**config.mk**
```make
export PLATFORM = asap7
export DESIGN_NAME = gpio_bus_master
export DESIGN_NICKNAME = d
export VERILOG_FILES = /design/src/rtl/gpio_pkg.sv /design/src/rtl/gpio_wait_cnt.sv /design/src/rtl/gpio_bus_master.sv
export SDC_FILE = /design/constraint.sdc
export NUM_CORES = 1
export LEC_CHECK = 0
export ABC_AREA = 0
export BUFFER_PORTS_ARGS = -buffer_cell BUFx2_ASAP7_75t_R
export CAP_MARGIN = 10
export CORE_MARGIN = 1.2
export CORE_UTILIZATION = 47
export CORNER = BC
export DETAILED_ROUTE_END_ITERATION = 10
export PLACE_DENSITY = 0.81
export SETUP_SLACK_MARGIN = 10.0
export SLEW_MARGIN = 5
export SYNTH_ARGS = -nofsm -noshare
export SYNTH_HDL_FRONTEND = slang
export SYNTH_HIERARCHICAL = 1
export SYNTH_MINIMUM_KEEP_SIZE = 0
export SYNTH_SLANG_ARGS = --single-unit
export TNS_END_PERCENT = 10
```
**constraint.sdc**
```tcl
# times in ps, capacitances in fF
create_clock -name clk -period 210 [get_ports clk]
set_input_delay 42 -clock clk [delete_from_list [all_inputs] [get_ports clk]]
set_output_delay 42 -clock clk [all_outputs]
set_load 5 [all_outputs]
```
**src/rtl/gpio_pkg.sv**
```systemverilog
// Shared constants, state encoding and helpers for the GPIO bus master.
// The RMW states exist only when GPIO_MASTER_RMW_EN is defined.
package gpio_pkg;

    localparam int unsigned DATA_W = 32;
    localparam int unsigned CNT_W  = 4;

    localparam logic [1:0] GPIO_OUT_ADDR = 2'h0;
    localparam logic [1:0] GPIO_IN_ADDR  = 2'h1;

`ifdef GPIO_MASTER_RMW_EN
    typedef enum logic [2:0] {
        StIdle,
        StAccess,
        StWait,
        StResp,
        StRmwRd,
        StRmwWr
    } gpio_state_e;

    function automatic logic [DATA_W-1:0] rmw_merge(input logic [DATA_W-1:0] wdata,
                                                    input logic [DATA_W-1:0] mask,
                                                    input logic [DATA_W-1:0] rdata);
        return (wdata & mask) | (rdata & ~mask);
    endfunction
`else
    typedef enum logic [2:0] {
        StIdle,
        StAccess,
        StWait,
        StResp
    } gpio_state_e;
`endif

    function automatic logic addr_legal(input logic [1:0] addr);
        return (addr == GPIO_OUT_ADDR) || (addr == GPIO_IN_ADDR);
    endfunction

endpackage

```
**src/rtl/gpio_wait_cnt.sv**
```systemverilog
// Loadable down-counter; done flags the final cycle of a read-latency wait.
module gpio_wait_cnt
    import gpio_pkg::*;
(
    input  logic             clk,
    input  logic             rst,
    input  logic             load,
    input  logic [CNT_W-1:0] load_val,
    input  logic             en,
    output logic             done
);

    logic [CNT_W-1:0] cnt_q;

    always_ff @(posedge clk or posedge rst) begin
        if (rst) begin
            cnt_q <= '0;
        end else if (load) begin
            cnt_q <= load_val;
        end else if (en && (cnt_q != '0)) begin
            cnt_q <= cnt_q - 1'b1;
        end
    end

    assign done = (cnt_q == CNT_W'(1));

endmodule

```
**src/rtl/gpio_bus_master.sv**
```systemverilog
// Valid/ready command front-end that drives the GPIO port bus and returns one response.
// Read-modify-write writes are compiled in with GPIO_MASTER_RMW_EN.
module gpio_bus_master
    import gpio_pkg::*;
#(
    parameter int unsigned       READ_LATENCY = 1,
    parameter logic [DATA_W-1:0] BASE_ADDR    = 32'h0
) (
    input  logic              clk,
    input  logic              rst,
    input  logic              req_valid,
    output logic              req_ready,
    input  logic              req_write,
    input  logic [1:0]        req_addr,
    input  logic [DATA_W-1:0] req_wdata,
`ifdef GPIO_MASTER_RMW_EN
    input  logic              req_rmw,
    input  logic [DATA_W-1:0] req_mask,
`endif
    output logic              rsp_valid,
    input  logic              rsp_ready,
    output logic [DATA_W-1:0] rsp_rdata,
    output logic              rsp_err,
    output logic [DATA_W-1:0] bus_addr,
    output logic [DATA_W-1:0] bus_wdata,
    output logic              bus_sel,
    input  logic [DATA_W-1:0] bus_rdata
);

    localparam logic [CNT_W-1:0] WAIT_LOAD = CNT_W'(READ_LATENCY);

    gpio_state_e state_q, state_d;

    logic              cmd_write_q;
    logic [1:0]        cmd_addr_q;
    logic [DATA_W-1:0] cmd_wdata_q;
    logic              cmd_err_q;
    logic              rmw_op;

    logic              bus_sel_q, bus_sel_d;
    logic [DATA_W-1:0] bus_addr_q, bus_addr_d;
    logic [DATA_W-1:0] bus_wdata_q, bus_wdata_d;
    logic              rsp_valid_q, rsp_valid_d;
    logic [DATA_W-1:0] rsp_rdata_q, rsp_rdata_d;
    logic              rsp_err_q, rsp_err_d;
    logic [DATA_W-1:0] resp_data;
    logic [DATA_W-1:0] sel_addr;

    logic accept;
    logic cnt_load, cnt_en, cnt_done;

`ifdef GPIO_MASTER_RMW_EN
    logic              cmd_rmw_q;
    logic [DATA_W-1:0] cmd_mask_q;
    logic [DATA_W-1:0] rd_q, rd_d;
    assign rmw_op = cmd_rmw_q;
`else
    assign rmw_op = 1'b0;
`endif

    assign req_ready = (state_q == StIdle) && !rst;
    assign accept    = req_valid && req_ready;
    assign sel_addr  = BASE_ADDR | {{(DATA_W-2){1'b0}}, cmd_addr_q};

    gpio_wait_cnt u_wait_cnt (
        .clk      (clk),
        .rst      (rst),
        .load     (cnt_load),
        .load_val (WAIT_LOAD),
        .en       (cnt_en),
        .done     (cnt_done)
    );

    // Bus and response registers follow the state by one cycle, so a read is sampled
    // READ_LATENCY cycles after the cycle in which bus_sel is visible.
    always_comb begin
        resp_data = '0;
        if (!cmd_err_q) begin
`ifdef GPIO_MASTER_RMW_EN
            if (rmw_op) begin
                resp_data = rd_q;
            end else if (!cmd_write_q) begin
                resp_data = bus_rdata;
            end
`else
            if (!cmd_write_q) begin
                resp_data = bus_rdata;
            end
`endif
        end
    end

    always_comb begin
        state_d     = state_q;
        bus_sel_d   = 1'b0;
        bus_addr_d  = '0;
        bus_wdata_d = '0;
        rsp_valid_d = rsp_valid_q;
        rsp_rdata_d = rsp_rdata_q;
        rsp_err_d   = rsp_err_q;
        cnt_load    = 1'b0;
        cnt_en      = 1'b0;
`ifdef GPIO_MASTER_RMW_EN
        rd_d        = rd_q;
`endif
        unique case (state_q)
            StIdle: begin
                if (accept) begin
                    state_d = addr_legal(req_addr) ? StAccess : StResp;
                end
            end
            StAccess: begin
                bus_sel_d  = 1'b1;
                bus_addr_d = sel_addr;
                if (cmd_write_q && !rmw_op) begin
                    bus_wdata_d = cmd_wdata_q;
                    state_d     = StResp;
                end else begin
                    cnt_load = 1'b1;
                    state_d  = StWait;
                end
            end
            StWait: begin
                cnt_en = 1'b1;
                if (cnt_done) begin
`ifdef GPIO_MASTER_RMW_EN
                    state_d = rmw_op ? StRmwRd : StResp;
`else
                    state_d = StResp;
`endif
                end
            end
`ifdef GPIO_MASTER_RMW_EN
            StRmwRd: begin
                rd_d    = bus_rdata;
                state_d = StRmwWr;
            end
            StRmwWr: begin
                bus_sel_d   = 1'b1;
                bus_addr_d  = sel_addr;
                bus_wdata_d = rmw_merge(cmd_wdata_q, cmd_mask_q, rd_q);
                state_d     = StResp;
            end
`endif
            StResp: begin
                if (!rsp_valid_q) begin
                    rsp_valid_d = 1'b1;
                    rsp_err_d   = cmd_err_q;
                    rsp_rdata_d = resp_data;
                end else if (rsp_ready) begin
                    rsp_valid_d = 1'b0;
                    rsp_err_d   = 1'b0;
                    rsp_rdata_d = '0;
                    state_d     = StIdle;
                end
            end
            default: state_d = StIdle;
        endcase
    end

    always_ff @(posedge clk or posedge rst) begin
        if (rst) begin
            state_q     <= StIdle;
            bus_sel_q   <= 1'b0;
            bus_addr_q  <= '0;
            bus_wdata_q <= '0;
            rsp_valid_q <= 1'b0;
            rsp_rdata_q <= '0;
            rsp_err_q   <= 1'b0;
        end else begin
            state_q     <= state_d;
            bus_sel_q   <= bus_sel_d;
            bus_addr_q  <= bus_addr_d;
            bus_wdata_q <= bus_wdata_d;
            rsp_valid_q <= rsp_valid_d;
            rsp_rdata_q <= rsp_rdata_d;
            rsp_err_q   <= rsp_err_d;
        end
    end

    always_ff @(posedge clk or posedge rst) begin
        if (rst) begin
            cmd_write_q <= 1'b0;
            cmd_addr_q  <= '0;
            cmd_wdata_q <= '0;
            cmd_err_q   <= 1'b0;
`ifdef GPIO_MASTER_RMW_EN
            cmd_rmw_q   <= 1'b0;
            cmd_mask_q  <= '0;
`endif
        end else if (accept) begin
            cmd_write_q <= req_write;
            cmd_addr_q  <= req_addr;
            cmd_wdata_q <= req_wdata;
            cmd_err_q   <= !addr_legal(req_addr);
`ifdef GPIO_MASTER_RMW_EN
            cmd_rmw_q   <= req_write && req_rmw;
            cmd_mask_q  <= req_mask;
`endif
        end
    end

`ifdef GPIO_MASTER_RMW_EN
    always_ff @(posedge clk or posedge rst) begin
        if (rst) begin
            rd_q <= '0;
        end else begin
            rd_q <= rd_d;
        end
    end
`endif

    assign bus_sel   = bus_sel_q;
    assign bus_addr  = bus_addr_q;
    assign bus_wdata = bus_wdata_q;
    assign rsp_valid = rsp_valid_q;
    assign rsp_rdata = rsp_rdata_q;
    assign rsp_err   = rsp_err_q;

endmodule

```
==> results, run 1 <==
- In this run the critical register-to-register path is captured at rsp_rdata[6]$_DFFE_PP0P_.
- The maximum number of pins on one net before global-route repair is 107.
- In this design, the stage delay of the slowest critical-path cell is 49 ps.
- The maximum clock skew at final layout is 3.889 ps.
- The required time at the endpoint of the critical path is ~170 ps.
- At the pin with the least slew margin, the transition time is 203.0 ps.
- The initial core utilization is 48.79%.
- The detailed-route DRC error count is 0.
- The arrival time reported for the critical path endpoint is 152 ps.
- By area, the combinational part of the netlist is dominated by buffers and inverters.
- Counting every instance in the synthesized netlist gives 453.
- The number of buffers on the longest clock path is 2.
- For this design, the sink count on the clock tree is 110.
- After detailed routing, the average wire length per cell comes to roughly 1.7 um.
- The synthesis warning total is 33.
- The detailed router finished its first iteration with 72 violations.
- In this run, CTS created clock tree buffers numbering 9.
- Summed over all nets, the switching power comes to about 1.1 mW.
- The total area of sequential cells is 41.70 sq um.
- The residual antenna-violating net count after detailed routing is 0.
- The length in cells of the worst reg-to-reg path is 4.
- The mean post-synth cell area is about 0.16 sq um.
- Summed over all failing endpoints, the final setup total negative slack is 0 ps.
- The total number of placement rows is 44.
- The sum of routed wire length over all layers is 1416 um.
- The slowest stage of the critical path belongs to the cell DFFASRHQNx1.
- The routed length on M4 is 141 um.
- The kind of critical path is reg -> out.
- The worst hold path terminates at rsp_rdata[19]$_DFFE_PP0P_.
- Setup repair after global routing could not meet its margin everywhere.
- Traced cell by cell, the critical path runs through BUFx6f -> NAND2x2 -> NOR2x1 -> BUFx3.
- After detailed routing, the number of vias per cell comes to around 6.
- TritonCTS built the clock tree.
- The post-synthesis sequential area ratio is 58.94%.
- The horizontal extent of the die is about 15 um.
- The worst setup path is captured at an output port.
- The core region area is 145.0 sq um.
- The detailed-routing iteration count for the pre-antenna-repair pass is 4.
- The netlist uses 32 different library cells.
- For this run, the post-layout net count is roughly 790.
- The total die area is 215.2 sq um.
- The power per standard cell area is ~34000 nW/um^2.
- Power comes to 2.978 mW.
- After synthesis, the cell types taking the most area are DFFASRHQNx1 59%, INVx1 6.9%, AO22x2 6.2%.
- Summing the areas of all xor and xnor instances in the mapped netlist gives 0% of the synthesized area.
- The chip height is 14.67 um.
- The cell depth of the worst hold path is 2.
- Timing would allow up to 5143 MHz.
- The fraction of post-synthesis cell area in the top cell type by area is 58.94%.
- The final critical path takes up roughly 93% of the cycle.
- The number of storage elements in the synthesis netlist is 110.
- The path class of the tightest hold or removal check is in -> reg.
- From synthesis to final layout, the design area changed by 25.43%.
- The total global routing overflow is 0.
- The maximum fanout encountered on the critical timing path is 2.
- Summed over all nets, wire length on M3 after detailed routing comes to 702 um.
- The tool flagged a number of max-cap violations equal to 0.
- The first global-routing pass estimated 2192 um of wire.
- Clock tree synthesis selected as its root buffer the cell BUFx4.
- The final number of setup-violating endpoints is 0.
- Port buffering added 140 buffers.
- The final critical delay including setup and external delays is between 150 and 200 ps.
- The number of hold violations in the final report is 0.
- The smallest hold slack is 3.324 ps.
- The placed wire-length estimate is 1067 um.
- 0 antenna diodes ended up in the layout.
- The switching part of the total is 38.10%.
- The final route contains 4790 vias.
- The placer's final routability congestion estimate is 0.5585.
- Counting instances in the post-synthesis netlist gives the leading cell types as 112 x INVx1, 110 x DFFASRHQNx1, 42 x BUFx2, 40 x OA21x2, 37 x OR4x1.
- The setup slack of the most critical reg-to-reg path is 25 ps.
- The clock insertion delay at the later pin of the skew report is 50 ps.
- The number of fill cells is 749.
- The largest total area in the synthesized netlist belongs to DFFASRHQNx1.
- The post-route netlist has 41.14% of its cells at a drive strength greater than 1.
- Per report_power, the sequential group accounts for 40.2% of the total.
- The total I/O pin count is 171.
- The flow ran to the end, and the final reports show no timing, DRC or antenna violations.
- The peak supply drop is 0.006044 V.
- After Yosys synthesis, and, or, nand and nor cells account for ~12% of the synthesized area.
- Summing all multi-input logic gate instances after layout gives 18.56 sq um.
- In the final routing, the length of wire on M2 measures 459 um.
- Among all flip-flop cells after synthesis, the most frequent one is DFFASRHQNx1.
- The leading cell type by number of instances after synthesis is INVx1.
- For this design the static power due to leakage is 38.79 nW.
- The number of global-route vias before repair was about 4600.
- In this run, placement finished with an instance count of ~780.
- Of the total power, combinational logic draws 45.3%.
- The clock network power share is between 10% and 20%.
- Counting flops with an async set or reset pin after synthesis yields a share of 100.0%.
- Global routing used 8.015% of the available tracks.
- In this run the number of H-tree levels came out at 3.
- After clock tree synthesis, the clock-pin slew on the worst setup and hold paths is 23 ps.
- After synthesis the cells add up to ~71 sq um.
- The post-route non-filler standard cell count is approximately 800.
- The detailed router used layers up to and including M5.
- The worst setup path is launched from a flip-flop.
- The start point of the worst hold path is bus_rdata[19].
- The startpoint identified for the worst register-to-register timing path is state_q[1]$_DFFE_PP0P_.
- The number of slew-limit violations in the final report was 0.
- The cell-internal power is 1.843 mW.
- Summing the areas of all compound-gate instances in the mapped netlist gives 14.20% of the synthesized area.
- The worst slew margin relative to its limit is 36.55%.
- The synthesized netlist devotes 0% of its cell area to adder and majority cells.
[cell usage in the layout (no fill, tap or decap), drive strengths merged, types with 7 or more instances in the layout]
master     instances
TIEHI            111
AND3               7
OA21              40
INV              119
AND2              34
BUF              179
OR4               37
DFFASRHQN        110
AO22              33
TIELO             33
[cell type report]
| cell class | instances | area share [%] |
|---|---|---|
| Tap cell | 88 | 2.892 |
| Tie cell | 144 | 7.098 |
| Timing Repair Buffer | 167 | 14.34 |
| Clock buffer | 12 | 1.577 |
| Inverter | 115 | 5.784 |
| Clock inverter | 4 | 0.3943 |
| Multi-Input combinational cell | 170 | 20.92 |
| Sequential cell | 110 | 46.99 |
[worst max-delay path: cells and delay by family (launching register included)]
kind	cells	cell delay (ps)
DFF	1	49
buffers and inverters	2	37
and+or+nand+nor	2	16
[power by group through the flow]
stage | clock network, mW | logic [mW] | registers (mW)
global route | 0.458 | 1.41 | 1.21
CTS | 0.440 | 1.34 | 1.20
global placement | 0 | 1.29 | 1.22
floorplan | 0 | 1.09 | 1.20
finish | 0.434 | 1.35 | 1.20
detailed placement | 0 | 1.31 | 1.23
[routing by layer]
metal | vias to the layer above | GRT usage (%)
M1 | 1782 | -
M2 | 2556 | 16.44
M3 | 328 | 16.17
M4 | 124 | 2.614
M5 | 0 | 4.255
M6 | 0 | 0
M7 | - | 0
[metrics by stage]
stage / worst slack (ps) / utilization, % / cell area (sq um)
global placement: 33.95 / 59.08 / 85.66
global route: 9.313 / 61.20 / 88.73
floorplan: 15.17 / - / 76.94
finish: 15.57 / 61.20 / 88.73
CTS: 11.96 / 60.52 / 87.74
detailed placement: 28.67 / 59.08 / 85.66
[worst max path at each step]
stage	startpoint	end	slack, ps	cells after the start
6_report	state_q[1]$_DFFE_PP0P_	req_ready	16	4
5_1_grt	state_q[1]$_DFFE_PP0P_	req_ready	9	4
4_1_cts	state_q[0]$_DFFE_PP0P_	req_ready	12	4
3_3_place_gp	rsp_valid$_DFFE_PP0P_	rsp_err$_DFFE_PP0P_	34	2
2_1_floorplan	rst	cmd_addr_q[1]$_DFFE_PP0P_	15	6
3_5_place_dp	rsp_valid$_DFFE_PP0P_	rsp_err$_DFFE_PP0P_	29	2
[flip-flops by register name, indices dropped and copies added (netlist names)]
signal / cells
state_q: 2
bus_wdata: 32
rsp_err: 1
bus_addr: 2
rsp_valid: 1
cmd_addr_q: 2
rsp_rdata: 32
bus_sel: 1
u_wait_cnt/cnt_q: 4
cmd_write_q: 1
cmd_wdata_q: 32
[cell families (layout without fill, tap and decap cells)]
family                 count (synthesis)  in the layout
and+or+nand+nor                       88             88
other                                  3            144
DFF                                  110            110
buffers and inverters                170            298
AOI/OAI and AO/OA                     82             82
[what timing repair did]
item / CTS / global route
setup buffers: 3 / 3
hold buffers: 0 / 10
endpoints found under the setup margin: 1 / 1
hold endpoints to repair: 0 / 10
resized for setup: 2 / 0
pin swaps: 0 / 1
(Power assumes the default switching activity.)
==> run 2: changes to the inputs <==
Settings changed: ABC_AREA 0 to 1, CORE_UTILIZATION 47 to 48, PLACE_DENSITY 0.81 to 0.82.
==> run 2 against run 1 <==
  * Sequential cell count stayed put
  * Register-to-register slack worse by 6 ps
  * Critical path depth is the same
  * Setup slack got worse by 1.2 ps
  * Count of clock-buffer cells in the layout shrank 2
  * Clock power is 7.1% lower
  * Core utilization increased by 1.8 points
  * Total power decreased by 1.5%
  * Critical path type unchanged
  * Largest cell class unchanged
  * Highest routed layer unchanged
==> results, run 2 <==
- The run finished with clean final reports.
- The average detailed-routed wire length per instance is 1.562 um (-11%).
- The routed length on M4 came to 139 um (-1.4%).
- The count of inserted antenna diode cells is 0 (unchanged).
- The final sum of negative setup slack came to 0 ps (unchanged).
- The post-synthesis sequential area ratio is 52.79% (-6.2 points).
- The number of global-route vias before repair is 5162 (+12%).
- For this design, the slowest cell found on the critical path is DFFASRHQNx1.
- The total die area came to 231.9 sq um (+7.8%).
- The most common cell after layout, fill and taps aside is BUFx2.
- The final non-filler cell area is 99.79 sq um (+12%).
- The total buffers and inverters traversed by the critical path was 2 (unchanged).
- The power per standard cell area was 29380 nW/um^2 (-12%).
- The total global routing overflow is 0 (unchanged).
- The adder-cell share of the synthesized area is 0% (unchanged).
- The mean post-synth cell area is 0.1367 sq um (-12%).
- The detail-routed via count per cell is 5.657 (-4.3%).
- The H-tree depth is 3 (unchanged).
- The arrival time reported for the critical path endpoint was 154 ps (about the same).
- The peak supply drop is 0.009525 V (+58%).
- The number of storage elements in the synthesis netlist is 110 (unchanged).
- The sum of routed wire length over all layers is 1501 um (+6.0%).
- The global-route wire length before repair came to 2372 um (+8.2%).
- The final number of setup-violating endpoints is 0 (unchanged).
- The xor and xnor fraction of the mapped netlist area is 0% (unchanged).
- The number of slew-limit violations in the final report is 0 (unchanged).
- The core region area is 158.3 sq um (+9.2%).
- The worst min-delay path category is in -> reg.
- Setup repair after global routing could not meet its margin everywhere.
- The leakage power figure is 41.48 nW (+6.9%).
- The fraction of post-synthesis cell area in the top cell type by area is 52.79% (-6.2 points).
- The critical path goes through AND2x4 -> NAND2x2 -> INVx4 -> BUFx6f.
- The worst setup path is of the reg -> out kind.
- The synthesis warning total is 33 (unchanged).
- The chip height came to 15.23 um (+3.8%).
- The initial core utilization came to 49.91% (+1.1 points).
- The total number of placement rows was 46 (+4.5%).
- Yosys attributes the largest share of cell area to DFFASRHQNx1 53%, OAI21x1 11%, INVx1 8.5%.
- The number of buffers on the longest clock path came to 2 (unchanged).
- The TritonCTS clock tree is done.
- Leaving out fill and tap cells, the most frequent cells in the layout are 174 x BUFx2, 152 x INVx1, 111 x TIEHIx1, 110 x DFFASRHQNx1, 76 x OAI21x1.
- The longest individual stage delay on the worst path is 48 ps (about the same).
- The total via count after detailed routing came to 5436 (+13%).
- In this run the top signal layer used is M5.
- The number of sinks handled by clock tree synthesis is 110 (unchanged).
- The number of hold violations in the final report was 0 (unchanged).
- The number of library cell types mapped by synthesis is 25 (-22%).
- The share of synthesized registers carrying an async set or reset is 100.0% (unchanged).
- The M2 wire length was 495 um (+7.8%).
- The net total in the final layout was 936 (+19%).
- The total I/O pin count is 171 (unchanged).
- The clock buffer count from CTS was 9 (unchanged).
- The clock edge transition at the registers on the reported setup and hold paths is 23 ps (about the same).
- The maximum fanout encountered on the critical timing path came to 3 (+1).
- The root buffer cell is BUFx4.
- The maximum clock rate is 5111 MHz (-0.63%).
- The number of I/O port buffers came to 140 (unchanged).
- The horizontal extent of the die is 15.23 um (+3.8%).
- The final critical delay including setup and external delays is 195.7 ps (+1.242 ps).
- The residual antenna-violating net count after detailed routing is 0 (unchanged).
- The share of the cycle needed by the critical path after routing came to 93.18% (+0.59 points).
- In the post-synthesis netlist, the cell with the most instances is INVx1.
- The post-synthesis cell count was 578 (+28%).
- The fraction of layout instances using a drive strength above 1 is 26.24% (-15 points).
- The area of the mapped netlist is 78.99 sq um (+12%).
- The maximum clock skew at final layout is 3.945 ps (+0.05589 ps).
- The kind of cell adding the most delay to the critical path is flip-flops.
- The simple-gate area share of the yosys netlist was 15.71% (+3.7 points).
- The total of max-cap violations is 0 (unchanged).
- The overall global routing resource usage is 7.944% (-0.071 points).
- The most used flip-flop cell after synthesis is DFFASRHQNx1.
- The worst setup path is captured at an output port.
- The placed wire-length estimate is 1098 um (+2.9%).
- The wire length on M3 is 730 um (+4.0%).
- The placer's final routability congestion estimate came to 0.5418 (-3.0%).
- The smallest hold slack was 4.575 ps (+1.252 ps).
- The DRC marker count from the first detailed-route iteration is 126 (+75%).
- After synthesis, the largest family of logic cells by area is compound AO/OA/AOI/OAI gates.
- The worst slew margin relative to its limit was 25.80% (-11 points).
- The commonest cells after synthesis are 153 x INVx1, 110 x DFFASRHQNx1, 76 x OAI21x1, 74 x NOR2x1, 48 x BUFx2.
- STA classifies the critical path startpoint as a flip-flop.
- The detailed-routing iteration count for the pre-antenna-repair pass is 3 (-1).
- The compound-gate portion of the synthesized area came to 16.24% (+2.0 points).
- DFFASRHQNx1 takes more of the synthesized area than any other cell.
- The slew at the pin closest to its max-slew limit is 237.4 ps (+34.40 ps).
- The clock insertion delay at the later pin of the skew report is 50 ps (about the same).
- The detailed-route DRC error count is 0 (unchanged).
- The maximum number of pins on one net before global-route repair came to 107 (unchanged).
- The required time at the endpoint of the critical path is 168 ps (about the same).
- The area after detailed placement was 95.15 sq um (+11%).
- The area overhead of the layout relative to synthesis is 26.32%.
[run 2: cell types whose count changed after synthesis, moves of 30 or more]
cell,previous run,this run
NOR2x1,1,74
OAI21x1,3,76
INVx1,112,153
OA21x2,40,0
OR4x1,37,0
AO21x1,1,37
AND2x2,34,2
AND4x1,1,32
AO22x2,30,0
[run 2: through the flow]
step	utilization [%]	worst slack (ps)	power [mW]	cells
2_1_floorplan	-	11.43	2.343	719
3_3_place_gp	60.11	25.90	2.493	906
3_5_place_dp	60.11	23.27	2.508	906
4_1_cts	62.53	7.126	2.925	952
5_1_grt	63.04	8.004	3.041	961
6_report	63.04	14.33	2.932	961
[run 2: what timing repair did]
| item | 4_1_cts | 5_1_grt |
|---|---|---|
| setup buffers | 3 | 2 |
| pin swaps | 0 | 2 |
| resized for setup | 0 | 4 |
| endpoints found under the hold margin | 31 | 7 |
| hold buffers | 28 | 7 |
| endpoints found under the setup margin | 2 | 2 |
| gates cloned | 0 | 0 |
[run 2: layout make-up]
class                           instances  area [sq um]
Clock buffer                           10         1.094
Fill cell                             852         58.50
Inverter                              155         7.159
Clock inverter                          5        0.4228
Multi-Input combinational cell        249         25.30
Tap cell                               92         2.683
Sequential cell                       110         41.70
Tie cell                              144         6.299
Timing Repair Buffer                  196         15.13
[run 2: tightest hold or removal path: stages]
cell     delay (ps)
BUFx2            11
INVx1             8
OAI21x1           7
[run 2: path summary, 6_finish.rpt]
| kind | from | to | slack [ps] | cells after the start |
|---|---|---|---|---|
| worst max-delay path | state_q[1]$_DFFE_PP0P_ | req_ready | 14 | 4 |
| worst min-delay path | req_addr[1] | cmd_addr_q[1]$_DFFE_PP0P_ | 5 | 3 |
| worst max register to register | state_q[0]$_DFFE_PP0P_ | u_wait_cnt/cnt_q[2]$_DFFE_PP0P_ | 19 | 7 |
| worst min register to register | cmd_wdata_q[31]$_DFFE_PP0P_ | bus_wdata[31]$_DFF_PP0_ | 37 | 1 |
| max in group asynchronous | rst | rsp_rdata[31]$_DFFE_PP0P_ | 110 | 3 |
| min in group asynchronous | rst | u_wait_cnt/cnt_q[3]$_DFFE_PP0P_ | 10 | 3 |
[run 2: power by group]
group | internal [mW] | total (mW) | switching [mW]
clock network | 0.140 | 0.403 | 0.263
registers | 0.925 | 1.09 | 0.164
logic | 0.538 | 1.44 | 0.902
[run 2: per-layer routing]
layer / vias to the layer above / track usage, %
M3: 344 / 15.86
M4: 126 / 2.327
M5: 0 / 4.849
M7: - / 0
M6: 0 / 0
M1: 2140 / -
M2: 2826 / 16.12
[run 2: logic make-up after synthesis]
logic type      after synthesis
simple gates                131
flops                       110
other cells                   3
buf+inv                     216
compound gates              118
==> run 3: changes to the inputs <==
Settings changed: CORE_ASPECT_RATIO from default to 0.8.
==> run 3 against run 2 <==
  * First-iteration DRC count decreased by 20%
  * Clock power increased by 3%
  * Cell count decreased by 1.2%
  * Total power decreased by 0.18%
  * Clock skew decreased by 0.87 ps
  * Highest routed layer unchanged
==> results, run 3 (same netlist as run 2, synthesis figures left out) <==
- The area overhead of the layout relative to synthesis is 25.66%.
- The power per standard cell area is 29480 nW/um^2 (+0.35%).
- The total buffers and inverters traversed by the critical path is 2 (unchanged).
- The number of buffers on the longest clock path is 2 (unchanged).
- In this run the clock root is driven by a BUFx4.
- The number of hold violations in the final report is 0 (unchanged).
- The total die area was 232.3 sq um (+0.17%).
- The clock edge transition at the registers on the reported setup and hold paths is 22 ps (about the same).
- The longest individual stage delay on the worst path is 48 ps (about the same).
- The final non-filler cell area was 99.26 sq um (-0.53%).
- The number of global-route vias before repair was 5106 (-1.1%).
- In this design, the largest share of critical-path delay is due to flip-flops.
- Leaving out fill and tap cells, the most frequent cell in the layout is BUFx2.
- The total of max-cap violations is 0 (unchanged).
- The overall global routing resource usage is 8.082% (+0.14 points).
- The smallest hold slack came to 3.265 ps (-1.310 ps).
- The wire length on M3 is 757 um (+3.7%).
- The number of I/O port buffers is 140 (unchanged).
- The maximum number of pins on one net before global-route repair is 107 (unchanged).
- The final critical delay including setup and external delays is 194.5 ps (-1.187 ps).
- The total via count after detailed routing is 5447 (+0.20%).
- The H-tree depth is 3 (unchanged).
- The total global routing overflow is 0 (unchanged).
- The flow ran to the end, and the final reports show no timing, DRC or antenna violations.
- The count of inserted antenna diode cells is 0 (unchanged).
- The clock insertion delay at the later pin of the skew report is 50 ps (about the same).
- The share of the cycle needed by the critical path after routing is 92.61% (-0.57 points).
- The global-route wire length before repair is 2439 um (+2.8%).
- The worst min-delay path category is in -> reg.
- The sum of routed wire length over all layers was 1536 um (+2.3%).
- The total power after layout is 2.927 mW (-0.18%).
- The placer's final routability congestion estimate is 0.5343 (-1.4%).
- The worst slew margin relative to its limit is 45.59% (+20 points).
- The net total in the final layout is 933 (-0.32%).
- The average detailed-routed wire length per instance is 1.619 um (+3.6%).
- The chip height is 13.87 um (-8.9%).
- The final number of setup-violating endpoints is 0 (unchanged).
- The peak supply drop came to 0.01204 V (+26%).
- The leakage power figure was 41.21 nW (-0.63%).
- Setup repair after global routing could not meet its margin everywhere.
- The maximum fanout encountered on the critical timing path was 3 (unchanged).
- The maximum clock skew at final layout was 3.073 ps (-0.8712 ps).
- The maximum clock rate was 5142 MHz (+0.61%).
- The number of slew-limit violations in the final report came to 0 (unchanged).
- The detail-routed via count per cell is 5.740 (+1.5%).
- The clock buffer count from CTS was 9 (unchanged).
- The initial core utilization is 50.06% (+0.15 points).
- The M2 wire length is 518 um (+4.6%).
- The routed length on M4 came to 139 um (unchanged).
- The detailed-routing iteration count for the pre-antenna-repair pass is 4 (+1).
- The DRC marker count from the first detailed-route iteration came to 101 (-20%).
- The total I/O pin count was 171 (unchanged).
- The residual antenna-violating net count after detailed routing is 0 (unchanged).
- The number of fill cells is 857 (+0.59%).
- In the layout the commonest cells are 175 x BUFx2, 152 x INVx1, 111 x TIEHIx1, 110 x DFFASRHQNx1, 76 x OAI21x1.
- The required time at the endpoint of the critical path is 168 ps (about the same).
- The slew at the pin closest to its max-slew limit was 174.1 ps (-63.34 ps).
- The horizontal extent of the die came to 16.74 um (+9.9%).
- The arrival time reported for the critical path endpoint was 152 ps (about the same).
- The type of destination of the critical path is an output port.
- The detailed-route DRC error count is 0 (unchanged).
- The fraction of layout instances using a drive strength above 1 is 26.07% (-0.17 points).
- The final sum of negative setup slack came to 0 ps (unchanged).
- The area after detailed placement is 94.71 sq um (-0.46%).
- The signal on the critical path passes through AND2x4 -> NAND2x2 -> INVx4 -> BUFx6f.
- The startpoint type of the worst setup path is a flip-flop.
- The placed wire-length estimate is 1149 um (+4.6%).
- The total number of placement rows is 41 (-11%).
- The TritonCTS clock tree is done.
- The worst setup path is of the reg -> out kind.
- The number of sinks handled by clock tree synthesis was 110 (unchanged).
- The cell with the biggest individual delay on the critical path is DFFASRHQNx1.
- The core region area is 157.8 sq um (-0.29%).
## run 3: area by class of cell
type	count	area (sq um)	area share (%)
clock buffer	12	1.298	1.307
clock inverter	4	0.3499	0.3525
inverter	155	7.159	7.212
multi-input combinational	249	25.30	25.48
sequential	110	41.70	42.01
tap	82	2.391	2.409
tie	144	6.299	6.345
timing repair buffer	193	14.77	14.88
## run 3: timing repair
action	CTS	global route
hold buffers	31	3
setup endpoints to repair	1	1
resized for setup	3	0
hold endpoints to repair	31	4
pin swaps	2	2
setup buffers	2	2
## run 3: per-layer routing
layer  vias to the layer above  part of all wire, %  global-route usage, %
M7                           -                    0                      0
M4                         129                  9.0                  2.979
M1                        2135                    -                      -
M3                         346                   49                  16.04
M6                           0                    0                      0
M2                        2837                   34                  16.79
M5                           0                  7.8                  4.176
## run 3: path summary, 6_finish.rpt
check | endpoint | start | slack (ps) | cells after the start
max | req_ready | state_q[1]$_DFFE_PP0P_ | 16 | 4
min | cmd_write_q$_DFFE_PP0P_ | req_write | 3 | 3
min reg2reg | bus_wdata[1]$_DFF_PP0_ | cmd_wdata_q[1]$_DFFE_PP0P_ | 37 | 1
min in group asynchronous | u_wait_cnt/cnt_q[3]$_DFFE_PP0P_ | rst | 14 | 3
max in group asynchronous | rsp_rdata[31]$_DFFE_PP0P_ | rst | 125 | 3
max reg2reg | rsp_rdata[23]$_DFFE_PP0P_ | state_q[0]$_DFFE_PP0P_ | 19 | 7
## run 3: tightest hold or removal path, delay by kind of cell
kind | cells | cell delay (ps)
AOI/OAI and AO/OA | 1 | 6
buffers and inverters | 2 | 18
## run 3: power by group
part	internal (mW)	switching, mW	leakage (nW)
logic	0.518	0.892	28.3
clock network	0.160	0.257	1.26
registers	0.925	0.174	11.7
total	1.60	1.32	41.2
## run 3: metrics by stage
stage / setup WS (ps) / utilization, % / std cells
detailed placement: 24.61 / 60.01 / 895
floorplan: 11.43 / - / 719
global placement: 26.79 / 60.01 / 895
global route: 7.446 / 62.90 / 949
finish: 15.51 / 62.90 / 949
CTS: 10.17 / 62.65 / 944
